## config.mk

```make
export PLATFORM = ihp-sg13g2
export DESIGN_NAME = program_loader
export DESIGN_NICKNAME = d
export VERILOG_FILES = /design/src/rtl/byte_computer_pkg.sv /design/src/rtl/prog_ram.sv /design/src/rtl/program_loader.sv
export SDC_FILE = /design/constraint.sdc
export NUM_CORES = 1
export LEC_CHECK = 0
export ABC_CLOCK_PERIOD_IN_PS = 1700
export CORE_ASPECT_RATIO = 0.75
export CORE_UTILIZATION = 30
export DETAILED_ROUTE_END_ITERATION = 16
export DONT_BUFFER_PORTS = 1
export GPL_ROUTABILITY_DRIVEN = 0
export SLEW_MARGIN = 5
export SYNTH_ARGS = -nofsm -noshare
export SYNTH_HDL_FRONTEND = slang
export SYNTH_SLANG_ARGS = --single-unit
```

## constraint.sdc

```tcl
create_clock -name clk -period 1.7 [get_ports clk]
set_clock_uncertainty 0.05 [all_clocks]
set_input_delay 0.17 -clock clk [delete_from_list [all_inputs] [get_ports clk]]
set_output_delay 0.17 -clock clk [all_outputs]
set_load 0.01 [all_outputs]
```

## src/rtl/byte_computer_pkg.sv

```systemverilog
// byte_computer_pkg: shared sizes, loader FSM states and opcodes for the 8-bit accumulator computer.
package byte_computer_pkg;
    localparam int ADDR_W = 5;
    localparam int DATA_W = 8;
    localparam int DEPTH = 2 ** ADDR_W;
    typedef enum logic [1:0] {IDLE, LOAD, RUN, DUMP} loader_state_t;
    localparam logic [7:0] HALT_INSTR = 8'hFF;
endpackage

```

## src/rtl/prog_ram.sv

```systemverilog
// prog_ram: DEPTH x DATA_W RAM, one synchronous write port, two asynchronous read ports.
module prog_ram #(
    parameter int ADDR_W = byte_computer_pkg::ADDR_W,
    parameter int DATA_W = byte_computer_pkg::DATA_W
) (
    input  logic              clk,
    input  logic              we_i,
    input  logic [ADDR_W-1:0] waddr_i,
    input  logic [DATA_W-1:0] wdata_i,
    input  logic [ADDR_W-1:0] raddr_a_i,
    output logic [DATA_W-1:0] rdata_a_o,
    input  logic [ADDR_W-1:0] raddr_b_i,
    output logic [DATA_W-1:0] rdata_b_o
);
    logic [DATA_W-1:0] mem_q [2**ADDR_W];

    always_ff @(posedge clk) begin
        if (we_i) mem_q[waddr_i] <= wdata_i;
    end

    assign rdata_a_o = mem_q[raddr_a_i];
    assign rdata_b_o = mem_q[raddr_b_i];
endmodule

```

## src/rtl/program_loader.sv

```systemverilog
// program_loader: host image load, CPU run supervision with watchdog, and RAM dump back to the host.
module program_loader #(
    parameter int ADDR_W     = byte_computer_pkg::ADDR_W,
    parameter int DATA_W     = byte_computer_pkg::DATA_W,
    parameter int MAX_CYCLES = 4096
) (
    input  logic              clk,
    input  logic              rst,
    input  logic              load_req,
    input  logic              in_valid,
    output logic              in_ready,
    input  logic [DATA_W-1:0] in_data,
    output logic              out_valid,
    input  logic              out_ready,
    output logic [DATA_W-1:0] out_data,
    output logic              out_last,
    output logic              cpu_rst,
    output logic              cpu_start,
    input  logic              cpu_halt,
    input  logic              cpu_we,
    input  logic [ADDR_W-1:0] cpu_addr,
    input  logic [DATA_W-1:0] cpu_odata,
    output logic [DATA_W-1:0] cpu_idata,
    output logic              busy,
    output logic              timeout,
    output logic              done
);
    import byte_computer_pkg::*;

    localparam int CNT_W = $clog2(MAX_CYCLES);
    localparam logic [ADDR_W-1:0] LAST = ADDR_W'(2 ** ADDR_W - 1);
    localparam logic [CNT_W-1:0] WD_LAST = CNT_W'(MAX_CYCLES - 1);

    loader_state_t state_q, state_d;
    logic [ADDR_W-1:0] wr_ptr_q, wr_ptr_d, rd_ptr_q, rd_ptr_d;
    logic [CNT_W-1:0] cycle_cnt_q, cycle_cnt_d;
    logic in_ready_q, in_ready_d, out_valid_q, out_valid_d, cpu_rst_q, cpu_rst_d;
    logic cpu_start_q, cpu_start_d, busy_q, busy_d, timeout_q, timeout_d, done_q, done_d;
    logic load_go, in_fire, out_fire, wd_hit, ram_we;
    logic [ADDR_W-1:0] ram_waddr;
    logic [DATA_W-1:0] ram_wdata;

    assign load_go  = state_q == IDLE && load_req;
    assign in_fire  = state_q == LOAD && in_valid && in_ready_q;
    assign out_fire = state_q == DUMP && out_valid_q && out_ready;
    assign wd_hit   = state_q == RUN && cycle_cnt_q == WD_LAST;

    always_ff @(posedge clk) begin
        if (rst) begin
            state_q     <= IDLE;
            wr_ptr_q    <= '0;
            rd_ptr_q    <= '0;
            cycle_cnt_q <= '0;
            in_ready_q  <= 1'b0;
            out_valid_q <= 1'b0;
            cpu_rst_q   <= 1'b1;
            cpu_start_q <= 1'b0;
            busy_q      <= 1'b0;
            timeout_q   <= 1'b0;
            done_q      <= 1'b0;
        end else begin
            state_q     <= state_d;
            wr_ptr_q    <= wr_ptr_d;
            rd_ptr_q    <= rd_ptr_d;
            cycle_cnt_q <= cycle_cnt_d;
            in_ready_q  <= in_ready_d;
            out_valid_q <= out_valid_d;
            cpu_rst_q   <= cpu_rst_d;
            cpu_start_q <= cpu_start_d;
            busy_q      <= busy_d;
            timeout_q   <= timeout_d;
            done_q      <= done_d;
        end
    end

    always_comb begin
        state_d = state_q;
        case (state_q)
            IDLE:    if (load_req) state_d = LOAD;
            LOAD:    if (in_fire && wr_ptr_q == LAST) state_d = RUN;
            RUN:     if (cpu_halt || wd_hit) state_d = DUMP;
            DUMP:    if (out_fire && rd_ptr_q == LAST) state_d = IDLE;
            default: state_d = IDLE;
        endcase
    end

    // Outputs are computed from the next state so they change on the same edge as the FSM.
    always_comb begin
        wr_ptr_d    = load_go ? '0 : in_fire ? wr_ptr_q + ADDR_W'(1) : wr_ptr_q;
        rd_ptr_d    = (state_d == DUMP && state_q != DUMP) ? '0 : out_fire ? rd_ptr_q + ADDR_W'(1) : rd_ptr_q;
        cycle_cnt_d = state_q == RUN ? cycle_cnt_q + CNT_W'(1) : '0;
        in_ready_d  = state_d == LOAD;
        out_valid_d = state_d == DUMP;
        cpu_rst_d   = state_d != RUN;
        cpu_start_d = state_d == RUN;
        busy_d      = state_d != IDLE;
        done_d      = state_q == DUMP && state_d == IDLE;
        timeout_d   = load_go ? 1'b0 : (wd_hit && !cpu_halt) ? 1'b1 : timeout_q;
    end

    assign ram_we    = !rst && (in_fire || (state_q == RUN && cpu_we));
    assign ram_waddr = state_q == LOAD ? wr_ptr_q : cpu_addr;
    assign ram_wdata = state_q == LOAD ? in_data : cpu_odata;

    prog_ram #(.ADDR_W(ADDR_W), .DATA_W(DATA_W)) u_ram (
        .clk       (clk),
        .we_i      (ram_we),
        .waddr_i   (ram_waddr),
        .wdata_i   (ram_wdata),
        .raddr_a_i (cpu_addr),
        .rdata_a_o (cpu_idata),
        .raddr_b_i (rd_ptr_q),
        .rdata_b_o (out_data)
    );

    assign in_ready  = in_ready_q;
    assign out_valid = out_valid_q;
    assign out_last  = out_valid_q && rd_ptr_q == LAST;
    assign cpu_rst   = cpu_rst_q;
    assign cpu_start = cpu_start_q;
    assign busy      = busy_q;
    assign timeout   = timeout_q;
    assign done      = done_q;
endmodule
```

==> impl_metrics.json, run 1 <==
{
  "die_w_um": 396,
  "synth.top_cell.area_share_pct": 48.7,
  "ant_nets": 0,
  "power_per_cell_area_nw_per_um2": 492,
  "cts_root_buf": "buf_16",
  "ys_warn_count": 1,
  "yosysTopAreaCell": "dfrbpq_1",
  "synthDistinctLibCells": 36,
  "setup_viol": 0,
  "grt_max_degree": 64,
  "synth-seq-cells": 292,
  "ys.flop_type": "dfrbpq_1",
  "drt_pass1_iterations": 4,
  "nFillCells": 5869,
  "cts.sink_count": 292,
  "clock_latency_ns": 0.27,
  "leakage_nw": 4160,
  "min_period_over_period_pct": 94.3,
  "antenna_found_initial": 0,
  "period_minus_slack_ns": 1.60,
  "gr-usage-all-layers_pct": 6.47,
  "drc": 0,
  "wl_um": 60600,
  "ff_latch_area_sq_um": 14300,
  "cts_max_level": 3,
  "cap_violations": 0,
  "syn_to_final_growth_pct": 15.3,
  "via_count": 9452,
  "startpoint_type": "flop",
  "fanout_violations": 0,
  "hold_path_class": "input pin to flop",
  "layout-drive-gt1-share_pct": 13.8,
  "ir_drop_uv": 6290,
  "end_kind": "output port",
  "fp.coreArea_sq_um": 96900,
  "layout.cells.non_filler": 1458,
  "cts_buffers": 46,
  "overflow": 0,
  "max_freq_mhz": 624,
  "setup.worst_path.class": "flop to output port",
  "tapCellCount": 0,
  "die_h_um": 306,
  "cp.required_ns": 1.48,
  "place_inst": 1382,
  "routedWlPerCell_um": 41.6,
  "ios": 52,
  "multi_input_area_sq_um": 13200,
  "yosysSeqAreaShare_pct": 48.7,
  "crit_arrival_ns": 1.38,
  "synthTopCellsByArea": "dfrbpq_1, mux4_1, mux2_1",
  "syn_area_sq_um": 29400,
  "synthCells": 1108,
  "drt_iter0_drc": 442,
  "fin_nets": 1484,
  "worst_pin_slew_ns": 0.291,
  "synth_common_cells": "mux2_1, dfrbpq_1, mux4_1, buf_2, buf_8",
  "outcome": "finished, final reports clean",
  "diodes": 0,
  "initial_core_util_pct": 30.3,
  "final_max_slew_viol_count": 0,
  "dp_hpwl_um": 44600,
  "grt_first_pass_wirelength_um": 87800,
  "hold_viol": 0,
  "cts_tree": "done",
  "crit_fanout": 6,
  "hold_slack_ns": 0.0414,
  "syn_area_per_cell_sq_um": 26.5,
  "io_buffers": 0,
  "yosysMostFrequentCell": "mux2_1",
  "die_area_sq_um": 121000,
  "slew-limit-headroom_pct": 88.4,
  "rows": 71,
  "avgViaCountPerCell": 6.48,
  "grt_setup_unrepaired": "yes",
  "grt_pass1_vias": 10500,
  "clk_transition_reported_paths_ns": 0.02,
  "clockBufferDepth": 3
}
-- cells in the final DEF, fill, tap and decap left out, types with 7 or more instances in the layout --
cell type  instances
mux2_2             9
a21oi_1            9
buf_4             16
mux4_1           143
tiehi            292
and2_1            15
buf_16            50
buf_1             55
nand2_1           15
buf_8             41
nand3_1            8
xnor2_1           12
buf_2             29
nor2_1            31
o21ai_1           16
nor2_2             7
nor2b_1           10
a22oi_1            9
dfrbpq_1         290
nand2_2           34
mux2_1           292
xor2_1             9
nand2b_1          19
inv_1             11
-- worst max-delay path, stage by stage, from the launching register on --
cell and delay, ns:
dfrbpq_2 0.20, buf_8 0.10, buf_2 0.13, mux4_1 0.29, mux4_1 0.22, mux2_2 0.18
-- worst paths after layout --
kind                                  start                           end  slack [ns]  cells past startpoint
setup / recovery                       flop                   out_data[7]         0.1                      5
hold / removal                          rst    cycle_cnt_q[10]$_SDFF_PP0_        0.04                      2
setup reg to reg      state_q[1]$_SDFF_PP0_  u_ram.mem_q[15][6]$_DFFE_PP_         0.1                      8
hold reg to reg   cycle_cnt_q[0]$_SDFF_PP0_     cycle_cnt_q[0]$_SDFF_PP0_        0.26                      1
-- power by group --
group          internal (W)  total (W)  switching (W)
sequential          0.00950    0.00958      0.0000829
combinational      0.000422   0.000767       0.000345
clock               0.00420    0.00633        0.00213
total                0.0141     0.0167        0.00256
-- through the flow --
stage / setup WS [ns] / utilization, % / area (sq um) / setup TNS, ns / power [W]
4_1_cts: 0.00283 / 34.7 / 33600 / 0 / 0.0167
2_1_floorplan: 0.350 / - / 31500 / 0 / 0.0103
5_1_grt: -0.00197 / 35.0 / 33900 / -0.00344 / 0.0171
3_5_place_dp: -0.00439 / 32.1 / 31100 / -0.00554 / 0.0104
3_3_place_gp: -0.0468 / 32.1 / 31100 / -0.291 / 0.0104
6_report: 0.0966 / 35.0 / 33900 / 0 / 0.0167
-- registers in the layout, summed over array words and instances, names as in the netlist, 2 cells and up, named ones only --
register	count
cycle_cnt_q	12
rd_ptr_q	5
u_ram.mem_q	256
state_q	2
wr_ptr_q	5
-- routing by layer --
metal	up-vias	GRT usage [%]	wire, um
Metal1	4888	-	-
Metal2	4469	14.3	29200
Metal3	93	11.7	30300
Metal4	2	0.0734	1120
Metal5	-	0	29
-- kinds of logic after synthesis --
kind of cell	share of synthesized area, %
AO/OA/AOI/OAI	1.49
XOR/XNOR	1.04
buffers and inverters	6.38
flip-flops	48.7
multiplexers	37.1
other	0.0247
AND/OR/NAND/NOR	5.26
-- layout make-up --
cell class | instances | area share [%]
Tie cell | 292 | 6.25
Timing Repair Buffer | 144 | 5.72
Sequential cell | 292 | 42.2
Inverter | 11 | 0.177
Clock inverter | 1 | 0.0321
Clock buffer | 49 | 6.56
Multi-Input combinational cell | 669 | 39.0
-- timing repair --
action / CTS / global route
endpoints found under the hold margin: 7 / 0
pin swaps: 2 / 12
resized for setup: 18 / 16
setup buffers: 10 / 14
setup endpoints to repair: 19 / 95
hold buffers: 2 / 0
No activity file was read; power rests on OpenSTA's default activity.
==> run 2: changes to the inputs <==
SETUP_SLACK_MARGIN = 0.3   (was not set)
==> impl_metrics.json, run 2 (synthesized netlist as in run 1, its figures left out) <==
{
  "initial_core_util_pct": 30.3,
  "layout-drive-gt1-share_pct": 19.3,
  "grt_pass1_vias": 10600,
  "routedWlPerCell_um": 40.7,
  "io_buffers": 0,
  "leakage_nw": 4120,
  "via_count": 9701,
  "reg2reg_from": "state_q[1]$_SDFF_PP0_",
  "path_cells": "buf_8 -> buf_2 -> mux4_1 -> mux4_1 -> mux2_2",
  "period_minus_slack_ns": 1.59,
  "top_layer_used": "Metal4",
  "gr-usage-all-layers_pct": 6.53,
  "dp_hpwl_um": 44600,
  "setup_viol": 0,
  "cp_common_cell": "mux4_1",
  "drc": 0,
  "die_area_sq_um": 121000,
  "drt_pass1_iterations": 4,
  "end_kind": "output port",
  "outcome": "finished, final reports clean",
  "hold_path_class": "input pin to flop",
  "crit_path_max_incr_delay_ns": 0.29,
  "ant_nets": 0,
  "overflow": 0,
  "hp-start": "rst",
  "crit_arrival_ns": 1.37,
  "power_w": 0.0167,
  "tapCellCount": 0,
  "cp.required_ns": 1.48,
  "ir_drop_uv": 6080,
  "mostFrequentLayoutCells": "tiehi, mux2_1, dfrbpq_1, mux4_1, buf_8",
  "max_freq_mhz": 627,
  "top_register": "u_ram.mem_q",
  "diodes": 0,
  "startpoint_type": "flop",
  "hold_depth": 2,
  "path_buf_inv": 2,
  "grt_first_pass_wirelength_um": 88500,
  "final_common_cell": "tiehi",
  "avgViaCountPerCell": 6.45,
  "antenna_found_initial": 0,
  "crit_cells": 5,
  "die_w_um": 396,
  "clockBufferDepth": 3,
  "reg_top3": "u_ram.mem_q (256), cycle_cnt_q (12)",
  "fp.coreArea_sq_um": 96900,
  "dr_wl_metal3_um": 30300,
  "rows": 71,
  "ff2ff_path_depth": 8,
  "slowest_stage": "mux4_1",
  "fanout_violations": 0,
  "grt_setup_unrepaired": "yes",
  "crit_family": "multiplexers",
  "clock_latency_ns": 0.27,
  "hold_viol": 0,
  "cts_max_level": 3,
  "cts_buffers": 46,
  "cts.sink_count": 292,
  "metal2_length_um": 30200,
  "syn_to_final_growth_pct": 19.1,
  "route.metal4.wl_um": 795,
  "largest_reg_flops": 256,
  "hold_slack_ns": 0.0415,
  "cap_violations": 0,
  "wl_um": 61300,
  "slew-limit-headroom_pct": 90.0,
  "clk_transition_reported_paths_ns": 0.02,
  "final_max_slew_viol_count": 0,
  "fin_tns_setup_ns": 0,
  "fin_nets": 1531,
  "grt_max_degree": 64,
  "cts_root_buf": "buf_16",
  "cts_tree": "done",
  "min_period_over_period_pct": 93.8,
  "worst_pin_slew_ns": 0.251,
  "crit_fanout": 6,
  "setup.worst_path.class": "flop to output port",
  "power_per_cell_area_nw_per_um2": 478,
  "drt_iter0_drc": 443,
  "die_h_um": 306,
  "ios": 52
}
-- run 2: cell types whose count changed in the layout (fill, tap and decap cells not counted), moves of 5 or more --
cell / previous run / this run
mux2_1: 292 / 272
dfrbpq_2: 2 / 30
buf_16: 50 / 55
buf_1: 55 / 66
buf_8: 41 / 69
dfrbpq_1: 290 / 262
mux2_2: 9 / 29
-- run 2: final timing paths --
kind | endpoint | slack [ns]
setup / recovery | out_data[7] | 0.11
hold / removal | cycle_cnt_q[10]$_SDFF_PP0_ | 0.04
setup reg to reg | u_ram.mem_q[12][0]$_DFFE_PP_ | 0.27
hold reg to reg | cycle_cnt_q[0]$_SDFF_PP0_ | 0.26
-- run 2: area by class of cell --
| type | count | area [sq um] |
|---|---|---|
| inverter | 11 | 61.7 |
| sequential | 292 | 14400 |
| clock buffer | 49 | 2220 |
| timing repair buffer | 191 | 2940 |
| clock inverter | 1 | 10.9 |
| multi-input combinational | 669 | 13300 |
| tie | 292 | 2120 |
| fill | 5792 | 61900 |
-- run 2: stage by stage --
step | worst slack (ns) | cell area (sq um) | cells | util [%]
floorplan | 0.350 | 31500 | 1399 | -
global placement | -0.0468 | 31100 | 1382 | 32.1
detailed placement | -0.00439 | 31100 | 1382 | 32.1
CTS | 0.0381 | 34400 | 1477 | 35.5
global route | -0.00498 | 35000 | 1505 | 36.1
finish | 0.106 | 35000 | 1505 | 36.1
-- run 2: per-layer routing --
metal,track usage (%),vias up
Metal1,-,4993
Metal2,14.5,4590
Metal3,11.8,118
Metal4,0.0734,0
Metal5,0,-
-- run 2: what timing repair did --
item                                    4_1_cts  5_1_grt
hold buffers                                  2        0
setup buffers                                43       28
pin swaps                                    21       28
gates cloned                                  0        0
endpoints found under the hold margin         7        0
gates resized for setup                     100       71
endpoints found under the setup margin      269      270
-- run 2: power breakdown --
part	internal [W]	total, W	switching [W]
combinational	0.000463	0.000818	0.000354
clock	0.00420	0.00634	0.00214
sequential	0.00951	0.00959	0.0000823
-- run 2: worst reg2reg max path: cells and delay by family, from the launching register on --
family	cells	stage delay [ns]
DFF	1	0.20
and+or+nand+nor	3	0.37
buffers and inverters	3	0.33
muxes	2	0.34
==> run 3: changes to the inputs <==
PLACE_DENSITY = 0.44   (was not set)
==> impl_metrics.json, run 3 (synthesized netlist as in run 1, its figures left out) <==
{
  "grt_setup_unrepaired": "yes",
  "overflow": 0,
  "period_minus_slack_ns": 1.62,
  "swShare_pct": 15.8,
  "grt_pass1_vias": 10600,
  "io_buffers": 0,
  "cts_max_level": 3,
  "mostFrequentLayoutCells": "tiehi, mux2_1, dfrbpq_1, mux4_1, buf_16",
  "drt_iter0_drc": 305,
  "cp.required_ns": 1.48,
  "hold_depth": 2,
  "setup.worst_path.class": "flop to output port",
  "hold_path_class": "input pin to flop",
  "wl_um": 66200,
  "crit_family": "multiplexers",
  "ir_drop_uv": 7650,
  "clk_transition_reported_paths_ns": 0.02,
  "antenna_found_initial": 1,
  "r2r-end": "u_ram.mem_q[2][1]$_DFFE_PP_",
  "largest_reg_flops": 256,
  "avgViaCountPerCell": 6.35,
  "fp.coreArea_sq_um": 96900,
  "cts_buffers": 46,
  "layout.cells.non_filler": 1470,
  "gr-usage-all-layers_pct": 7.17,
  "r2r_slack_ns": 0.28,
  "slew-limit-headroom_pct": 85.7,
  "crit_path_max_incr_delay_ns": 0.30,
  "startpoint_type": "flop",
  "diodes": 0,
  "power_frac_seq_pct": 57.0,
  "internal_power_w": 0.0141,
  "end_kind": "output port",
  "place_inst": 1395,
  "grt_first_pass_wirelength_um": 93900,
  "leakage_nw": 4130,
  "ff2ff_path_depth": 9,
  "top_register": "u_ram.mem_q",
  "die_h_um": 306,
  "final_area_sq_um": 34800,
  "worst_pin_slew_ns": 0.358,
  "clockPowerShare_pct": 38.3,
  "nFillCells": 5829,
  "die_w_um": 396,
  "min_period_over_period_pct": 95.3,
  "cap_violations": 0,
  "crit_arrival_ns": 1.40,
  "die_area_sq_um": 121000,
  "grt_max_degree": 64,
  "cts.sink_count": 292,
  "power_per_cell_area_nw_per_um2": 483,
  "setup_viol": 0,
  "hp-start": "rst",
  "combPwrFrac_pct": 4.7,
  "initial_core_util_pct": 30.3,
  "max_freq_mhz": 617,
  "ant_nets": 0,
  "dp_hpwl_um": 47400,
  "syn_to_final_growth_pct": 18.4,
  "fin_nets": 1496,
  "ios": 52,
  "cts_root_buf": "buf_16",
  "place_area_sq_um": 31100,
  "reg2reg_from": "state_q[1]$_SDFF_PP0_",
  "outcome": "finished, final reports clean",
  "path_buf_inv": 2,
  "drc": 0,
  "crit_fanout": 7,
  "final_common_cell": "tiehi",
  "reg_top3": "u_ram.mem_q (256), cycle_cnt_q (12)",
  "whs_endpoint": "cycle_cnt_q[8]$_SDFF_PP0_",
  "cp_common_cell": "mux4_1",
  "clockBufferDepth": 3,
  "drt_pass1_iterations": 4,
  "routedWlPerCell_um": 45.0,
  "tapCellCount": 0,
  "hold_viol": 0,
  "fanout_violations": 0,
  "p_switching_w": 0.00266,
  "via_count": 9337,
  "final_max_slew_viol_count": 0,
  "cts_tree": "done",
  "rows": 71,
  "clock_latency_ns": 0.27,
  "slowest_stage": "mux4_1",
  "layout-drive-gt1-share_pct": 19.4,
  "path_cells": "buf_8 -> buf_2 -> mux4_1 -> mux4_1 -> mux2_2"
}
[run 3: cell type report]
class | count | area, sq um | share of cell area [%]
clock inverter | 1 | 10.9 | 0.0313
inverter | 11 | 59.9 | 0.172
clock buffer | 49 | 2220 | 6.39
multi-input combinational | 669 | 13300 | 38.2
sequential | 292 | 14400 | 41.3
timing repair buffer | 156 | 2700 | 7.76
tie | 292 | 2120 | 6.09
[run 3: timing repair]
| action | CTS | global route |
|---|---|---|
| endpoints found under the setup margin | 274 | 283 |
| hold buffers | 2 | 0 |
| pin swaps | 9 | 17 |
| setup buffers | 15 | 8 |
| gates resized for setup | 127 | 78 |
| hold endpoints to repair | 7 | 0 |
[run 3: worst max-delay path by stage]
| stage | depth (start not counted) | slack [ns] | from | endpoint |
|---|---|---|---|---|
| CTS | 5 | -0.03 | flop | out_data[4] |
| floorplan | 10 | 0.35 | state_q[0]$_SDFF_PP0_ | u_ram.mem_q[30][3]$_DFFE_PP_ |
| detailed placement | 6 | 0.07 | state_q[0]$_SDFF_PP0_ | u_ram.mem_q[23][3]$_DFFE_PP_ |
| global route | 8 | -0.05 | flop | out_data[3] |
| global placement | 6 | 0.1 | state_q[0]$_SDFF_PP0_ | u_ram.mem_q[24][2]$_DFFE_PP_ |
| finish | 5 | 0.08 | flop | out_data[7] |
[run 3: power by group through the flow]
| stage | clock [W] | sequential, W | combinational (W) |
|---|---|---|---|
| 6_report | 0.00644 | 0.00958 | 0.000782 |
| 5_1_grt | 0.00677 | 0.00959 | 0.000861 |
| 4_1_cts | 0.00651 | 0.00958 | 0.000778 |
| 3_5_place_dp | 0 | 0.00965 | 0.000746 |
| 3_3_place_gp | 0 | 0.00965 | 0.000750 |
| 2_1_floorplan | 0 | 0.00962 | 0.000681 |
[run 3: metrics by stage]
stage          hold slack [ns]  setup WS, ns  setup TNS, ns  power [W]  util, %
5_1_grt                 0.0101       -0.0510         -0.302     0.0172     35.9
3_3_place_gp             0.189        0.0959              0     0.0104     32.1
2_1_floorplan            0.237         0.350              0     0.0103        -
4_1_cts                0.00518       -0.0250        -0.0392     0.0169     35.3
3_5_place_dp             0.192        0.0732              0     0.0104     32.1
6_report                0.0434        0.0800              0     0.0168     35.9
[run 3: per-layer routing]
metal	GRT usage, %	routed length, um	vias to the layer above
Metal1	-	-	4914
Metal2	14.8	31200	4402
Metal3	13.8	34800	21
Metal4	0	184	0
Metal5	0	0	-
[run 3: worst register-to-register path, stage by stage (launching register included)]
cell	delay, ns
dfrbpq_2	0.19
nand2b_2	0.13
buf_8	0.09
buf_1	0.07
mux2_2	0.16
nor4_2	0.13
buf_8	0.14
nand2_2	0.07
buf_8	0.12
mux2_1	0.14
